[src/rtl/wdt_supervisor_if.sv]
// wdt_supervisor_if: heartbeat/control inputs and status outputs of the watchdog supervisor.
// Parameters must match those of the wdt_supervisor instance it connects to.
interface wdt_supervisor_if #(
   parameter int NUM_TASKS  = 4,
   parameter int PERIOD     = 30,
   parameter int MAX_RESETS = 3
);
   logic                              i_enable;
   logic [NUM_TASKS-1:0]              i_heartbeat;
   logic                              i_clear_fault;
   logic                              o_kick;
   logic                              o_sys_reset;
   logic                              o_lockout;
   logic [NUM_TASKS-1:0]              o_pending;
   logic [$clog2(PERIOD+1)-1:0]       o_count;
   logic [$clog2(MAX_RESETS+1)-1:0]   o_fail_count;
   modport master (
      output i_enable, i_heartbeat, i_clear_fault,
      input  o_kick, o_sys_reset, o_lockout, o_pending, o_count, o_fail_count
   );
   modport slave (
      input  i_enable, i_heartbeat, i_clear_fault,
      output o_kick, o_sys_reset, o_lockout, o_pending, o_count, o_fail_count
   );
endinterface

[src/rtl/wdt_supervisor.sv]
// wdt_supervisor: multi-task watchdog; kicks when all tasks check in per window,
// sequences a timed system reset on timeout and latches lockout after MAX_RESETS failures.
module wdt_supervisor #(
   parameter int NUM_TASKS   = 4,
   parameter int PERIOD      = 30,
   parameter int HOLD_CYCLES = 8,
   parameter int MAX_RESETS  = 3
) (
   input logic              i_clk,
   input logic              i_rst,
   wdt_supervisor_if.slave  bus
);
   localparam int CW = $clog2(PERIOD+1);
   localparam int FW = $clog2(MAX_RESETS+1);
   localparam int HW = (HOLD_CYCLES > 1) ? $clog2(HOLD_CYCLES) : 1;
   localparam logic [CW-1:0] LP_PERIOD = CW'(PERIOD);
   localparam logic [FW-1:0] LP_MAX    = FW'(MAX_RESETS);
   localparam logic [HW-1:0] LP_HOLD   = HW'(HOLD_CYCLES-1);
   typedef enum logic [1:0] {IDLE, RUN, HOLD, LOCKOUT} state_t;
   state_t               r_state, w_state_nx;
   logic [CW-1:0]        r_count, w_count_nx;
   logic [NUM_TASKS-1:0] r_seen, w_seen_nx, w_seen_all;
   logic [FW-1:0]        r_fail, w_fail_nx;
   logic [HW-1:0]        r_hold, w_hold_nx;
   logic                 r_kick, w_kick_nx;
   logic                 w_done;
   assign w_seen_all = r_seen | bus.i_heartbeat;
   assign w_done     = &w_seen_all;
   always_comb begin
      w_state_nx = r_state;
      w_count_nx = r_count;
      w_seen_nx  = r_seen;
      w_fail_nx  = r_fail;
      w_hold_nx  = r_hold;
      w_kick_nx  = 1'b0;
      case (r_state)
         IDLE: begin
            w_count_nx = LP_PERIOD;
            w_seen_nx  = '0;
            w_state_nx = bus.i_enable ? RUN : IDLE;
         end
         RUN: begin
            // completion outranks the count==0 timeout on the same edge
            if (!bus.i_enable) begin
               w_state_nx = IDLE;
               w_count_nx = LP_PERIOD;
               w_seen_nx  = '0;
            end else if (w_done) begin
               w_kick_nx  = 1'b1;
               w_count_nx = LP_PERIOD;
               w_seen_nx  = '0;
               w_fail_nx  = '0;
            end else if (r_count != '0) begin
               w_count_nx = r_count - CW'(1);
               w_seen_nx  = w_seen_all;
            end else begin
               w_state_nx = HOLD;
               w_seen_nx  = '0;
               w_hold_nx  = LP_HOLD;
               w_fail_nx  = (r_fail == LP_MAX) ? r_fail : r_fail + FW'(1);
            end
         end
         HOLD: begin
            if (r_hold != '0) begin
               w_hold_nx = r_hold - HW'(1);
            end else if (r_fail == LP_MAX) begin
               w_state_nx = LOCKOUT;
            end else begin
               w_state_nx = RUN;
               w_count_nx = LP_PERIOD;
               w_seen_nx  = '0;
            end
         end
         LOCKOUT: begin
            if (bus.i_clear_fault) begin
               w_state_nx = IDLE;
               w_fail_nx  = '0;
               w_count_nx = LP_PERIOD;
            end
         end
         default: w_state_nx = IDLE;
      endcase
   end
   always_ff @(posedge i_clk or posedge i_rst) begin
      if (i_rst) begin
         r_state <= IDLE;
         r_count <= LP_PERIOD;
         r_seen  <= '0;
         r_fail  <= '0;
         r_hold  <= '0;
         r_kick  <= 1'b0;
      end else begin
         r_state <= w_state_nx;
         r_count <= w_count_nx;
         r_seen  <= w_seen_nx;
         r_fail  <= w_fail_nx;
         r_hold  <= w_hold_nx;
         r_kick  <= w_kick_nx;
      end
   end
   assign bus.o_kick       = r_kick;
   assign bus.o_sys_reset  = (r_state == HOLD) || (r_state == LOCKOUT);
   assign bus.o_lockout    = (r_state == LOCKOUT);
   assign bus.o_pending    = (r_state == RUN) ? ~r_seen : '0;
   assign bus.o_count      = r_count;
   assign bus.o_fail_count = r_fail;
endmodule

[src/flat_wrapper.sv]
// flat-port wrapper written by rule: the top's interface ports become plain ports
module wdt_supervisor_flat 
#(
   parameter int NUM_TASKS   = 4,
   parameter int PERIOD      = 30,
   parameter int HOLD_CYCLES = 8,
   parameter int MAX_RESETS  = 3
)
  (i_clk, i_rst, bus_i_enable, bus_i_heartbeat, bus_i_clear_fault, bus_o_kick, bus_o_sys_reset, bus_o_lockout, bus_o_pending, bus_o_count, bus_o_fail_count);
  wdt_supervisor_if #(.NUM_TASKS(NUM_TASKS), .PERIOD(PERIOD), .MAX_RESETS(MAX_RESETS)) bus_i ();
  input logic i_clk;
  input logic i_rst;
  input wire logic [$bits(bus_i.i_enable)-1:0] bus_i_enable;
  input wire logic [$bits(bus_i.i_heartbeat)-1:0] bus_i_heartbeat;
  input wire logic [$bits(bus_i.i_clear_fault)-1:0] bus_i_clear_fault;
  output wire logic [$bits(bus_i.o_kick)-1:0] bus_o_kick;
  output wire logic [$bits(bus_i.o_sys_reset)-1:0] bus_o_sys_reset;
  output wire logic [$bits(bus_i.o_lockout)-1:0] bus_o_lockout;
  output wire logic [$bits(bus_i.o_pending)-1:0] bus_o_pending;
  output wire logic [$bits(bus_i.o_count)-1:0] bus_o_count;
  output wire logic [$bits(bus_i.o_fail_count)-1:0] bus_o_fail_count;
  assign bus_i.i_enable = bus_i_enable;
  assign bus_i.i_heartbeat = bus_i_heartbeat;
  assign bus_i.i_clear_fault = bus_i_clear_fault;
  assign bus_o_kick = bus_i.o_kick;
  assign bus_o_sys_reset = bus_i.o_sys_reset;
  assign bus_o_lockout = bus_i.o_lockout;
  assign bus_o_pending = bus_i.o_pending;
  assign bus_o_count = bus_i.o_count;
  assign bus_o_fail_count = bus_i.o_fail_count;
  wdt_supervisor #(.NUM_TASKS(NUM_TASKS), .PERIOD(PERIOD), .HOLD_CYCLES(HOLD_CYCLES), .MAX_RESETS(MAX_RESETS)) u_core (.i_clk(i_clk), .i_rst(i_rst), .bus(bus_i));
endmodule
[config.mk]
export PLATFORM = ihp-sg13g2
export DESIGN_NAME = wdt_supervisor_flat
export DESIGN_NICKNAME = d
export VERILOG_FILES = /design/src/rtl/wdt_supervisor_if.sv /design/src/rtl/wdt_supervisor.sv /design/src/flat_wrapper.sv
export SDC_FILE = /design/constraint.sdc
export NUM_CORES = 1
export LEC_CHECK = 0
export BUFFER_PORTS_ARGS = -buffer_cell sg13g2_buf_1
export CAP_MARGIN = 20
export CORE_AREA = 22 22 85 88
export DETAILED_ROUTE_END_ITERATION = 8
export DIE_AREA = 0 0 107 110
export HOLD_SLACK_MARGIN = 0.12
export PLACE_DENSITY = 0.7
export SYNTH_ARGS = -nofsm -noshare
export SYNTH_HDL_FRONTEND = slang
export SYNTH_SLANG_ARGS = --single-unit
[constraint.sdc]
create_clock -name i_clk -period 1.95 [get_ports i_clk]
set_input_delay 0.2925 -clock i_clk [delete_from_list [all_inputs] [get_ports i_clk]]
set_output_delay 0.2925 -clock i_clk [all_outputs]
set_load 0.01 [all_outputs]
=== After elaboration in Yosys (flattened, before gate mapping) ===
Index checks and enable logic that the tools add are counted.

* Input bits: 8
* Flip-flop bits (word level): 17
* Logic and storage cells: 75

* Add/sub/neg operators: 3
* Bitwise gates (word level): 2
* Mux-type cells: 35
* Equality and inequality tests: 16
* Reduce and logical (&&, ||, !) cells: 13

{| class="wikitable"
|+ Operator list
! cell !! number
|-
| $mux 5 || 6
|-
| $mux 4 || 6
|-
| $mux 2 || 10
|-
| $pmux 5 s4 || 1
|-
| $mux 3 || 4
|-
| $ne 2x2->1 const B || 6
|-
| $pmux 4 s3 || 1
|-
| $reduce_and 4->1 || 3
|-
| $reduce_and 5->1 || 2
|-
| $pmux 2 s4 || 1
|-
| $eq 2x2->1 const B || 3
|-
| $ne 3x2->1 const B || 2
|-
| $ne 3x3->1 const B || 2
|-
| $pmux 3 s2 || 1
|-
| $reduce_bool 3->1 || 2
|-
| $reduce_bool 5->1 || 1
|-
| $sub 5x1->5 const B || 1
|-
| $mux 1 || 4
|-
| $ne 4x2->1 const B || 1
|-
| $not 4->4 || 1
|-
| $or 4x4->4 || 1
|-
| $pmux 2 s2 || 1
|-
| $reduce_bool 2->1 || 2
|-
| $reduce_and 3->1 || 1
|-
| other kinds (6) || 6
|}

=== Logic depth before layout (Yosys ltp) ===
Gate-level depths: netlist of run 1.

* Word-level depth: 6
* Mapped depth: 6

=== Worst setup path before layout of run 1 ===
OpenSTA, ideal clock, no wires.

* Path kind: input -> register
* From: input port bus_i_heartbeat[3]
* To: register u_core.r_state[0]
* Stages on the path: 6
* Buffers on the path: 2
* Arrival time: 847 ps
* Setup slack: 987 ps
* Setup time: 116 ps
* Data required time: 1834 ps
* Cell sequence: nor2_1 -> or4_1 -> buf_2 -> buf_2 -> nand3_1 -> and2_1

* Cells in the longest elaborated chain, start to end: 4

{| class="wikitable"
|+ RTL lines
! what !! RTL line !! source
|-
| start, declared || flat_wrapper.sv:14 || <nowiki>input wire logic [$bits(bus_i.i_heartbeat)-1:0] bus_i_heartbeat;</nowiki>
|-
| $or 4x4->4 || wdt_supervisor.sv:27 || <nowiki>assign w_seen_all = r_seen | bus.i_heartbeat;</nowiki>
|-
| $reduce_and 4->1 || wdt_supervisor.sv:28 || <nowiki>assign w_done = &w_seen_all;</nowiki>
|-
| $ne 3x3->1 (no source line) || -- ||
|-
| $reduce_and 4->1 (no source line) || -- ||
|-
| end signal, assigned || wdt_supervisor.sv:93 || <nowiki>r_state <= w_state_nx;</nowiki>
|-
| end, declared || wdt_supervisor.sv:20 || <nowiki>state_t r_state, w_state_nx;</nowiki>
|}

No other way between the ends.
A chain may end at the register's enable or synchronous reset.

=== Worst setup path in the final report of run 1 ===
* From: register u_core.r_state[0]
* To: output port bus_o_pending[1]

* Cells in the longest elaborated chain, start to end: 2

{| class="wikitable"
|+ RTL lines
! what !! RTL line !! source
|-
| $eq 2x1->1 || wdt_supervisor.sv:104 || <nowiki>assign bus.o_pending = (r_state == RUN) ? ~r_seen : '0;</nowiki>
|-
| $mux 4 || wdt_supervisor.sv:104 ||
|-
| end, declared || flat_wrapper.sv:19 || <nowiki>output wire logic [$bits(bus_i.o_pending)-1:0] bus_o_pending;</nowiki>
|}

No other way between the ends.

==> impl_metrics.env, run 1 <==
export IMPL_post_drt_wl_per_cell_um=22.7
export IMPL_irDropWorstVdd_v=0.00284
export IMPL_synth_cells=121
export IMPL_rsz0062_at_grt="no"
export IMPL_outcome="complete, no violations"
export IMPL_synthesis_nets=129
export IMPL_initialDrtViolationCount=87
export IMPL_syn_avg_cell_area_sq_um=15.1
export IMPL_r2r_start="u_core.r_state[0]$_DFFE_PP0P_"
export IMPL_cts_buffers=5
export IMPL_wl_metal4_um=52
export IMPL_coreArea_sq_um=4040
export IMPL_tapCellCount=0
export IMPL_postCtsSetupRepairBufs=0
export IMPL_fp_row_count=17
export IMPL_first_global_vias=985
export IMPL_firstDrtPassIters=4
export IMPL_yosysWarnings=1
export IMPL_wl_metal2_mm=1.92
export IMPL_ctsResizeCount=0
export IMPL_hold_violations=0
export IMPL_fill_cells=261
export IMPL_io_buffers=21
export IMPL_grt_total_usage=0.0439
export IMPL_grt_overflow=0
export IMPL_clk_latency_ps=190
export IMPL_dieArea_sq_um=11800
export IMPL_maxCapViolCount=0
export IMPL_drive_above_1_share=0.0789
export IMPL_drv_fanout=0
export IMPL_regArea_sq_um=833
export IMPL_critPathArrivalTime_ps=970
export IMPL_antenna_found_initial=0
export IMPL_place_hpwl_mm=2.76
export IMPL_min_from="bus_i_heartbeat[3]"
export IMPL_yosysUniqueCellTypes=28
export IMPL_synth_area_sq_um=1830
export IMPL_clock_sinks=17
export IMPL_ctsHoldBuffers=0
export IMPL_ys_seq_elements=17
export IMPL_min_delay_path_depth=3
export IMPL_synth_simple_area_share=0.308
export IMPL_cts_max_level=2
export IMPL_num_vias=938
export IMPL_clkPwrFrac=0.204
export IMPL_synth_top_area_share=0.455
export IMPL_multi_input_area_sq_um=827
export IMPL_synth_compound_area_frac=0.134
export IMPL_avgViaCountPerCell=6.17
export IMPL_skew_ps=8.22
export IMPL_ys_flop_type="dfrbpq_1"
export IMPL_hold_path_class="in2reg"
export IMPL_power_switching_mw=0.117
export IMPL_critPathKind="reg2out"
export IMPL_area_growth_pct=9.22
export IMPL_drt_total_wl_mm=3.45
export IMPL_drc=0
export IMPL_cp_end_kind="output pin"
export IMPL_ioPinCount=22
export IMPL_synth_xor_area_frac=0
export IMPL_p_seq_frac=0.722
export IMPL_setup_viol=0
export IMPL_synth_top_cells_by_area="dfrbpq_1 (45%), nor2_1 (5.6%), a22oi_1 (5.3%)"
export IMPL_slew_headroom=0.876
export IMPL_whs_ps=293
export IMPL_clkTransAtPathRegs_ps=60
export IMPL_ant_nets=0
export IMPL_intPower_mw=0.546
export IMPL_yosysSeqAreaShare=0.455
export IMPL_critPathLaunch="u_core.r_state[0]$_DFFE_PP0P_"
export IMPL_die_w_um=107
export IMPL_clk_path_buf_depth=2
export IMPL_p_comb_frac=0.073
export IMPL_p_sw_frac=0.176
export IMPL_cts_root_buf="buf_2"
export IMPL_synth_most_common_cell="dfrbpq_1"
export IMPL_pre_cts_slack_ps=689
export IMPL_setup_tns_final_ps=0
export IMPL_fin_crit_sh=0.645
export IMPL_p_per_area_nw_per_um2=331
export IMPL_leakage_nw=130
export IMPL_crit_path_start_kind="register"
export IMPL_cts_tree="built"
export IMPL_dr_wl_metal3_mm=1.48
export IMPL_drv_slew=0
export IMPL_synth_mux_area_frac=0.00991
export IMPL_synthTopCellsByCount="dfrbpq_1 (17), nor2_1 (14), nand2_1 (12)"
export IMPL_start_util=0.453
export IMPL_synth_top_area_cell="dfrbpq_1"
export IMPL_rr_worst_depth=5
export IMPL_crit_fanout=7
export IMPL_final_core_util=0.495
export IMPL_grt_pass1_wl_mm=5.72
export IMPL_die_h_um=110
export IMPL_grt_start_max_net_pins=9
export IMPL_worst_slew_pin_slew_ps=310
export IMPL_fmax_mhz=795
export IMPL_cp_required_ps=1660
export IMPL_p_total_mw=0.662
export IMPL_fin_ws_ps=692
export IMPL_period_needed_ps=1260
export IMPL_diodes=0
export IMPL_synth_comb_area_leader="simple AND/OR/NAND/NOR gates"
export IMPL_gp_congestion=0.490
export IMPL_final_nets=159
power groups by stage:
stage,sequential (mW),clock [mW],combinational [mW]
after floorplan,0.485,0,0.0321
after global placement,0.486,0,0.0481
after detailed placement,0.486,0,0.0488
after CTS,0.478,0.140,0.0490
after global routing,0.479,0.153,0.0540
final,0.479,0.135,0.0486
kinds of logic (layout without fill, tap and decap cells):
family,count (synthesis),after routing
AND/OR/NAND/NOR,61,61
flip-flops,17,17
AO/OA/AOI/OAI,24,24
multiplexers,1,1
buffers and inverters,18,49
worst max-delay path, stage by stage (launching register included):
cell and delay (ps):
dfrbpq_1 240, buf_1 160, nand2_1 180, nor2_1 90, buf_1 110
routing by layer:
layer	up-vias	part of all wire	GRT usage
Metal4	0	0.015	0
Metal5	-	0	0
Metal3	22	0.43	0.0675
Metal2	424	0.56	0.113
Metal1	492	-	-
sequential cells by signal (all words and copies together), names as in the netlist:
register and cells:
u_core.r_state 2, u_core.r_seen 4, u_core.bus.o_fail_count 2, u_core.bus.o_count 5, u_core.r_hold 3, u_core.bus.o_kick 1
metrics by stage:
step	instance area (sq um)	std cells
finish	2000	152
CTS	2000	152
global route	2000	152
detailed placement	1940	144
global placement	1940	144
floorplan	1830	121
final cells by class:
| type | instances | share of cell area |
|---|---|---|
| clock inverters | 3 | 0.00817 |
| flip-flops and latches | 17 | 0.417 |
| repair buffers | 28 | 0.102 |
| multi-input cells | 86 | 0.414 |
| clock buffers | 5 | 0.0227 |
| inverters | 13 | 0.0372 |
cells in the final DEF (no fill, tap or decap), drive strengths merged, types with 3 or more instances in the layout:
cell / Yosys / routed
a21oi: 5 / 5
a22oi: 9 / 9
and2: 4 / 4
buf: 5 / 33
dfrbpq: 17 / 17
inv: 13 / 16
nand2: 12 / 12
nand3: 10 / 10
nand4: 5 / 5
nor2: 14 / 14
nor2b: 3 / 3
nor3: 4 / 4
o21ai: 8 / 8
worst paths after layout:
kind,to,slack (ps)
setup / recovery,bus_o_pending[1],690
hold / removal,u_core.r_seen[3]$_DFFE_PP0P_,290
setup reg to reg,u_core.bus.o_count[0]$_DFFE_PP0P_,760
hold reg to reg,u_core.r_seen[3]$_DFFE_PP0P_,310
max in group asynchronous,u_core.r_hold[2]$_DFFE_PP0P_,1340
min in group asynchronous,u_core.bus.o_count[0]$_DFFE_PP0P_,320
Note: power is estimated with default switching activity, not from simulation.
==> run 2: changes to the inputs <==
--- a/config.mk
+++ b/config.mk
@@ -5,13 +5,14 @@
 export SDC_FILE = /design/constraint.sdc
 export NUM_CORES = 1
 export LEC_CHECK = 0
+export ABC_AREA = 1
 export BUFFER_PORTS_ARGS = -buffer_cell sg13g2_buf_1
 export CAP_MARGIN = 20
 export CORE_AREA = 22 22 85 88
 export DETAILED_ROUTE_END_ITERATION = 8
 export DIE_AREA = 0 0 107 110
 export HOLD_SLACK_MARGIN = 0.12
-export PLACE_DENSITY = 0.7
+export PLACE_DENSITY = 0.68
 export SYNTH_ARGS = -nofsm -noshare
 export SYNTH_HDL_FRONTEND = slang
 export SYNTH_SLANG_ARGS = --single-unit
==> constraint.sdc (replaced) <==
create_clock -name i_clk -period 1.25 [get_ports i_clk]
set_input_delay 0.1875 -clock i_clk [delete_from_list [all_inputs] [get_ports i_clk]]
set_output_delay 0.1875 -clock i_clk [all_outputs]
set_load 0.01 [all_outputs]
==> run 2 against run 1 <==
  * Sequential share of layout area grew 0.34 points
  * Wire length fell by 6.5%
  * Critical path depth rose by 1
  * Final cell count is 5.9% higher
  * Total power rose by 110%
  * Combinational power increased to 5.0 times the previous value
==> impl_metrics.env, run 2 <==
export IMPL_outcome="complete, no violations"
export IMPL_skew_ps=9.06
export IMPL_cts_max_level=2
export IMPL_yosysSeqAreaShare=0.475
export IMPL_yosysUniqueCellTypes=18
export IMPL_power_switching_mw=0.326
export IMPL_yosysWarnings=1
export IMPL_synth_xor_area_frac=0.0331
export IMPL_area_growth_pct=13.0
export IMPL_synth_compound_area_frac=0.0475
export IMPL_grt_start_max_net_pins=9
export IMPL_final_nets=168
export IMPL_setup_tns_final_ps=0
export IMPL_avgViaCountPerCell=5.26
export IMPL_synth_area_sq_um=1750
export IMPL_crit_chain="inv_1 > nor2_2 > inv_1 > nor2_1 > buf_1"
export IMPL_rsz0062_at_grt="no"
export IMPL_drive_above_1_share=0.124
export IMPL_die_h_um=110
export IMPL_ant_nets=0
export IMPL_firstDrtPassIters=4
export IMPL_critPathArrivalTime_ps=880
export IMPL_first_global_vias=851
export IMPL_io_buffers=21
export IMPL_ys_flop_type="dfrbpq_1"
export IMPL_coreArea_sq_um=4040
export IMPL_worst_path_largest_cell_delay_ps=230
export IMPL_clk_path_buf_depth=2
export IMPL_wl_metal2_mm=1.86
export IMPL_ioPinCount=22
export IMPL_synth_top_area_share=0.475
export IMPL_cp_num_buf_inv=3
export IMPL_initialDrtViolationCount=55
export IMPL_drt_total_wl_mm=3.22
export IMPL_pre_cts_slack_ps=230
export IMPL_worst_slew_pin_slew_ps=238
export IMPL_p_per_area_nw_per_um2=690
export IMPL_critPathTopFamily="buffers and inverters"
export IMPL_p_total_mw=1.37
export IMPL_fp_row_count=17
export IMPL_synth_comb_area_leader="simple AND/OR/NAND/NOR gates"
export IMPL_place_hpwl_mm=2.64
export IMPL_clock_sinks=17
export IMPL_clkTransAtPathRegs_ps=60
export IMPL_final_core_util=0.491
export IMPL_fin_ws_ps=186
export IMPL_syn_avg_cell_area_sq_um=13.5
export IMPL_hold_path_class="in2reg"
export IMPL_critPathKind="reg2out"
export IMPL_num_vias=847
export IMPL_cts_root_buf="buf_2"
export IMPL_grt_pass1_wl_mm=5.11
export IMPL_synth_simple_area_share=0.389
export IMPL_final_common_cell="nand2_1"
export IMPL_ys_seq_elements=17
export IMPL_slew_headroom=0.905
export IMPL_synth_top_cells_by_area="dfrbpq_1 (47%), nand2_1 (18%), nor2_1 (6.6%)"
export IMPL_drv_slew=0
export IMPL_p_sw_frac=0.238
export IMPL_synth_most_common_cell="nand2_1"
export IMPL_intPower_mw=1.04
export IMPL_hold_violations=0
export IMPL_cp_required_ps=1060
export IMPL_p_seq_frac=0.666
export IMPL_clkPwrFrac=0.156
export IMPL_crit_path_start_kind="register"
export IMPL_grt_overflow=0
export IMPL_crit_fanout=5
export IMPL_dieArea_sq_um=11800
export IMPL_tapCellCount=0
export IMPL_clk_latency_ps=200
export IMPL_cts_tree="built"
export IMPL_slowest_stage="dfrbpq_1"
export IMPL_postCtsSetupRepairBufs=0
export IMPL_irDropWorstVdd_v=0.00700
export IMPL_start_util=0.434
export IMPL_ctsResizeCount=0
export IMPL_leakage_nw=132
export IMPL_synth_top_area_cell="dfrbpq_1"
export IMPL_fin_crit_sh=0.851
export IMPL_cts_buffers=5
export IMPL_antenna_found_initial=0
export IMPL_fmax_mhz=940
export IMPL_synth_mux_area_frac=0
export IMPL_die_w_um=107
export IMPL_diodes=0
export IMPL_dr_wl_metal3_mm=1.32
export IMPL_drv_fanout=0
export IMPL_cp_end_kind="output pin"
export IMPL_period_needed_ps=1060
export IMPL_whs_ps=183
export IMPL_ctsHoldBuffers=0
export IMPL_synthTopCellsByCount="nand2_1 (43), dfrbpq_1 (17), nor2_1 (16)"
export IMPL_grt_total_usage=0.0421
export IMPL_synthesis_nets=138
export IMPL_cpMostUsedCell="inv_1"
export IMPL_setup_viol=0
export IMPL_drc=0
export IMPL_p_comb_frac=0.178
export IMPL_post_drt_wl_per_cell_um=20.0
export IMPL_synth_cells=130
export IMPL_maxCapViolCount=0
export IMPL_gp_congestion=0.491
export IMPL_wl_metal4_um=45
export IMPL_largest_reg_flops=5
export IMPL_final_cell_mix="nand2_1 (43), buf_1 (23), inv_1 (17), dfrbpq_1 (17), nor2_1 (16)"
[run 2: tightest hold or removal path, stage by stage]
cell     delay (ps)
buf_1            50
nor2_1           40
a21oi_1          40
[run 2: power groups by stage]
stage	Clock (mW)	Combinational [mW]	Sequential, mW
6_report	0.214	0.244	0.912
5_1_grt	0.243	0.277	0.921
4_1_cts	0.220	0.250	0.911
3_5_place_dp	0	0.249	0.923
3_3_place_gp	0	0.237	0.919
2_1_floorplan	0	0.163	0.919
[run 2: cells by family (layout without fill, tap and decap cells)]
kind of cell,count (synthesis),count (layout)
AO/OA/AOI/OAI,9,9
flip-flops,17,17
AND/OR/NAND/NOR,83,83
buffers and inverters,17,48
XOR/XNOR,4,4
[run 2: cell type report]
type	instances	area (sq um)
fill	266	2060
inverter	17	98.0
sequential	17	833
timing repair buffer	23	167
multi-input combinational	96	824
clock inverter	3	16.3
clock buffer	5	45.4
[run 2: path summary, 6_finish.rpt]
path	startpoint	depth (start not counted)	end	slack, ps
max in group asynchronous	i_rst	3	u_core.r_seen[1]$_DFFE_PP0P_	730
worst max register to register	u_core.bus.o_count[0]$_DFFE_PP0P_	8	u_core.r_hold[2]$_DFFE_PP0P_	210
min in group asynchronous	i_rst	2	u_core.r_seen[3]$_DFFE_PP0P_	220
worst max-delay path	u_core.r_state[0]$_DFFE_PP0P_	5	bus_o_pending[3]	190
worst min register to register	u_core.r_hold[2]$_DFFE_PP0P_	2	u_core.r_hold[2]$_DFFE_PP0P_	310
worst min-delay path	bus_i_heartbeat[0]	3	u_core.r_seen[0]$_DFFE_PP0P_	180
[run 2: through the flow]
stage | cells | instance area [sq um]
finish | 161 | 1980
global route | 161 | 1980
CTS | 161 | 1980
detailed placement | 153 | 1920
global placement | 153 | 1920
floorplan | 130 | 1750
[run 2: per-layer routing]
metal,global-route usage,vias to the layer above,part of all wire
Metal1,-,476,-
Metal2,0.109,362,0.58
Metal3,0.0640,9,0.41
Metal4,0,0,0.014
Metal5,0,-,0
==> run 3: changes to the inputs <==
--- a/config.mk
+++ b/config.mk
@@ -12,7 +12,7 @@
 export DETAILED_ROUTE_END_ITERATION = 8
 export DIE_AREA = 0 0 107 110
 export HOLD_SLACK_MARGIN = 0.12
-export PLACE_DENSITY = 0.68
+export PLACE_DENSITY_LB_ADDON = 0.25
 export SYNTH_ARGS = -nofsm -noshare
 export SYNTH_HDL_FRONTEND = slang
 export SYNTH_SLANG_ARGS = --single-unit
==> constraint.sdc (replaced) <==
create_clock -name i_clk -period 1.4 [get_ports i_clk]
set_input_delay 0.21 -clock i_clk [delete_from_list [all_inputs] [get_ports i_clk]]
set_output_delay 0.21 -clock i_clk [all_outputs]
set_load 0.01 [all_outputs]
==> run 3 against run 2 <==
  * Via count fell by 1.9%
  * Setup slack better by 160 ps
  * Hold slack better by 28 ps
  * Total power is 11% lower
  * Core utilization is the same
  * Sequential cell count unchanged
  * Count of clock-buffer cells in the layout unchanged
  * Critical path depth did not move
  * Clock skew shrank 1.6 ps
==> impl_metrics.env, run 3 (synthesis gave the netlist of run 2 again) <==
export IMPL_start_util=0.434
export IMPL_crit_chain="inv_1 > nor2_2 > inv_1 > nor2_1 > buf_1"
export IMPL_cts_buffers=5
export IMPL_ioPinCount=22
export IMPL_critPathLaunch="u_core.r_state[0]$_DFFE_PP0P_"
export IMPL_clkTransAtPathRegs_ps=60
export IMPL_grt_start_max_net_pins=9
export IMPL_whs_ps=210
export IMPL_final_cells=161
export IMPL_fp_row_count=17
export IMPL_cts_root_buf="buf_2"
export IMPL_postCtsSetupRepairBufs=0
export IMPL_dp_cells=153
export IMPL_cp_required_ps=1190
export IMPL_cpMostUsedCell="inv_1"
export IMPL_drc=0
export IMPL_clock_sinks=17
export IMPL_fin_crit_sh=0.751
export IMPL_drive_above_1_share=0.124
export IMPL_maxCapViolCount=0
export IMPL_post_drt_wl_per_cell_um=20.0
export IMPL_hold_path_class="in2reg"
export IMPL_dr_wl_metal3_mm=1.24
export IMPL_dieArea_sq_um=11800
export IMPL_antenna_found_initial=0
export IMPL_ctsResizeCount=0
export IMPL_drv_slew=0
export IMPL_period_needed_ps=1050
export IMPL_ant_nets=0
export IMPL_num_vias=831
export IMPL_die_h_um=110
export IMPL_crit_fanout=5
export IMPL_worst_slew_pin_slew_ps=248
export IMPL_slowest_stage="dfrbpq_1"
export IMPL_wl_metal4_um=35
export IMPL_pre_cts_slack_ps=365
export IMPL_gp_congestion=0.473
export IMPL_drv_fanout=0
export IMPL_diodes=0
export IMPL_die_w_um=107
export IMPL_clk_path_buf_depth=2
export IMPL_worst_path_largest_cell_delay_ps=230
export IMPL_first_global_vias=887
export IMPL_area_growth_pct=13.0
export IMPL_cts_max_level=2
export IMPL_critPathArrivalTime_ps=840
export IMPL_crit_path_start_kind="register"
export IMPL_initialDrtViolationCount=52
export IMPL_setup_viol=0
export IMPL_coreArea_sq_um=4040
export IMPL_r2r_start="u_core.r_state[0]$_DFFE_PP0P_"
export IMPL_fin_ws_ps=348
export IMPL_final_cell_mix="nand2_1 (43), buf_1 (23), inv_1 (17), dfrbpq_1 (17), nor2_1 (16)"
export IMPL_cp_end_kind="output pin"
export IMPL_slew_headroom=0.901
export IMPL_avgViaCountPerCell=5.16
export IMPL_outcome="complete, no violations"
export IMPL_wl_metal2_mm=1.94
export IMPL_tapCellCount=0
export IMPL_largest_reg_flops=5
export IMPL_setup_tns_final_ps=0
export IMPL_critPathKind="reg2out"
export IMPL_leakage_nw=133
export IMPL_place_hpwl_mm=2.65
export IMPL_io_buffers=21
export IMPL_irDropWorstVdd_v=0.00413
export IMPL_min_from="bus_i_heartbeat[0]"
export IMPL_firstDrtPassIters=4
export IMPL_hold_violations=0
export IMPL_drt_total_wl_mm=3.21
export IMPL_final_common_cell="nand2_1"
export IMPL_skew_ps=7.47
export IMPL_clk_latency_ps=200
export IMPL_final_nets=168
export IMPL_p_per_area_nw_per_um2=615
export IMPL_grt_total_usage=0.0422
export IMPL_grt_overflow=0
export IMPL_grt_pass1_wl_mm=5.20
export IMPL_rsz0062_at_grt="no"
export IMPL_cts_tree="built"
export IMPL_fill_cells=261
export IMPL_fmax_mhz=951
export IMPL_ctsHoldBuffers=0
## run 3: critical path: cells and delay by family, from the launching register on
| kind | cells | cell delay, ps |
|---|---|---|
| buffers and inverters | 3 | 260 |
| flip-flops | 1 | 230 |
| AND/OR/NAND/NOR | 2 | 160 |
## run 3: through the flow
step,util,power [mW],instance area (sq um)
global route,0.491,1.29,1980
finish,0.491,1.22,1980
global placement,0.476,1.03,1920
CTS,0.491,1.23,1980
floorplan,-,0.966,1750
detailed placement,0.476,1.04,1920
## run 3: area by class of cell
cell class	instances	area, sq um	area share
timing repair buffer	23	167	0.0842
inverter	17	98.0	0.0494
multi-input combinational	96	824	0.415
clock inverter	3	16.3	0.00823
sequential	17	833	0.420
clock buffer	5	45.4	0.0229
## run 3: worst paths after layout
check                           cells past startpoint  slack, ps                                end
worst min-delay path                                3        210       u_core.r_seen[0]$_DFFE_PP0P_
worst max-delay path                                5        350                   bus_o_pending[2]
worst min register to register                      2        300       u_core.r_hold[2]$_DFFE_PP0P_
min in group asynchronous                           2        240  u_core.bus.o_count[1]$_DFFE_PP1P_
worst max register to register                     10        360  u_core.bus.o_count[0]$_DFFE_PP0P_
max in group asynchronous                           3        850  u_core.bus.o_count[2]$_DFFE_PP1P_
## run 3: power breakdown
group          switching, mW  internal, mW
Combinational          0.125        0.0892
Clock                  0.117        0.0774
Sequential            0.0472         0.765
## run 3: per-layer routing
layer   share of wire  track usage  vias up
Metal1              -            -      475
Metal2           0.60        0.118      350
Metal3           0.39       0.0576        6
Metal4          0.011            0        0
Metal5              0            0        -
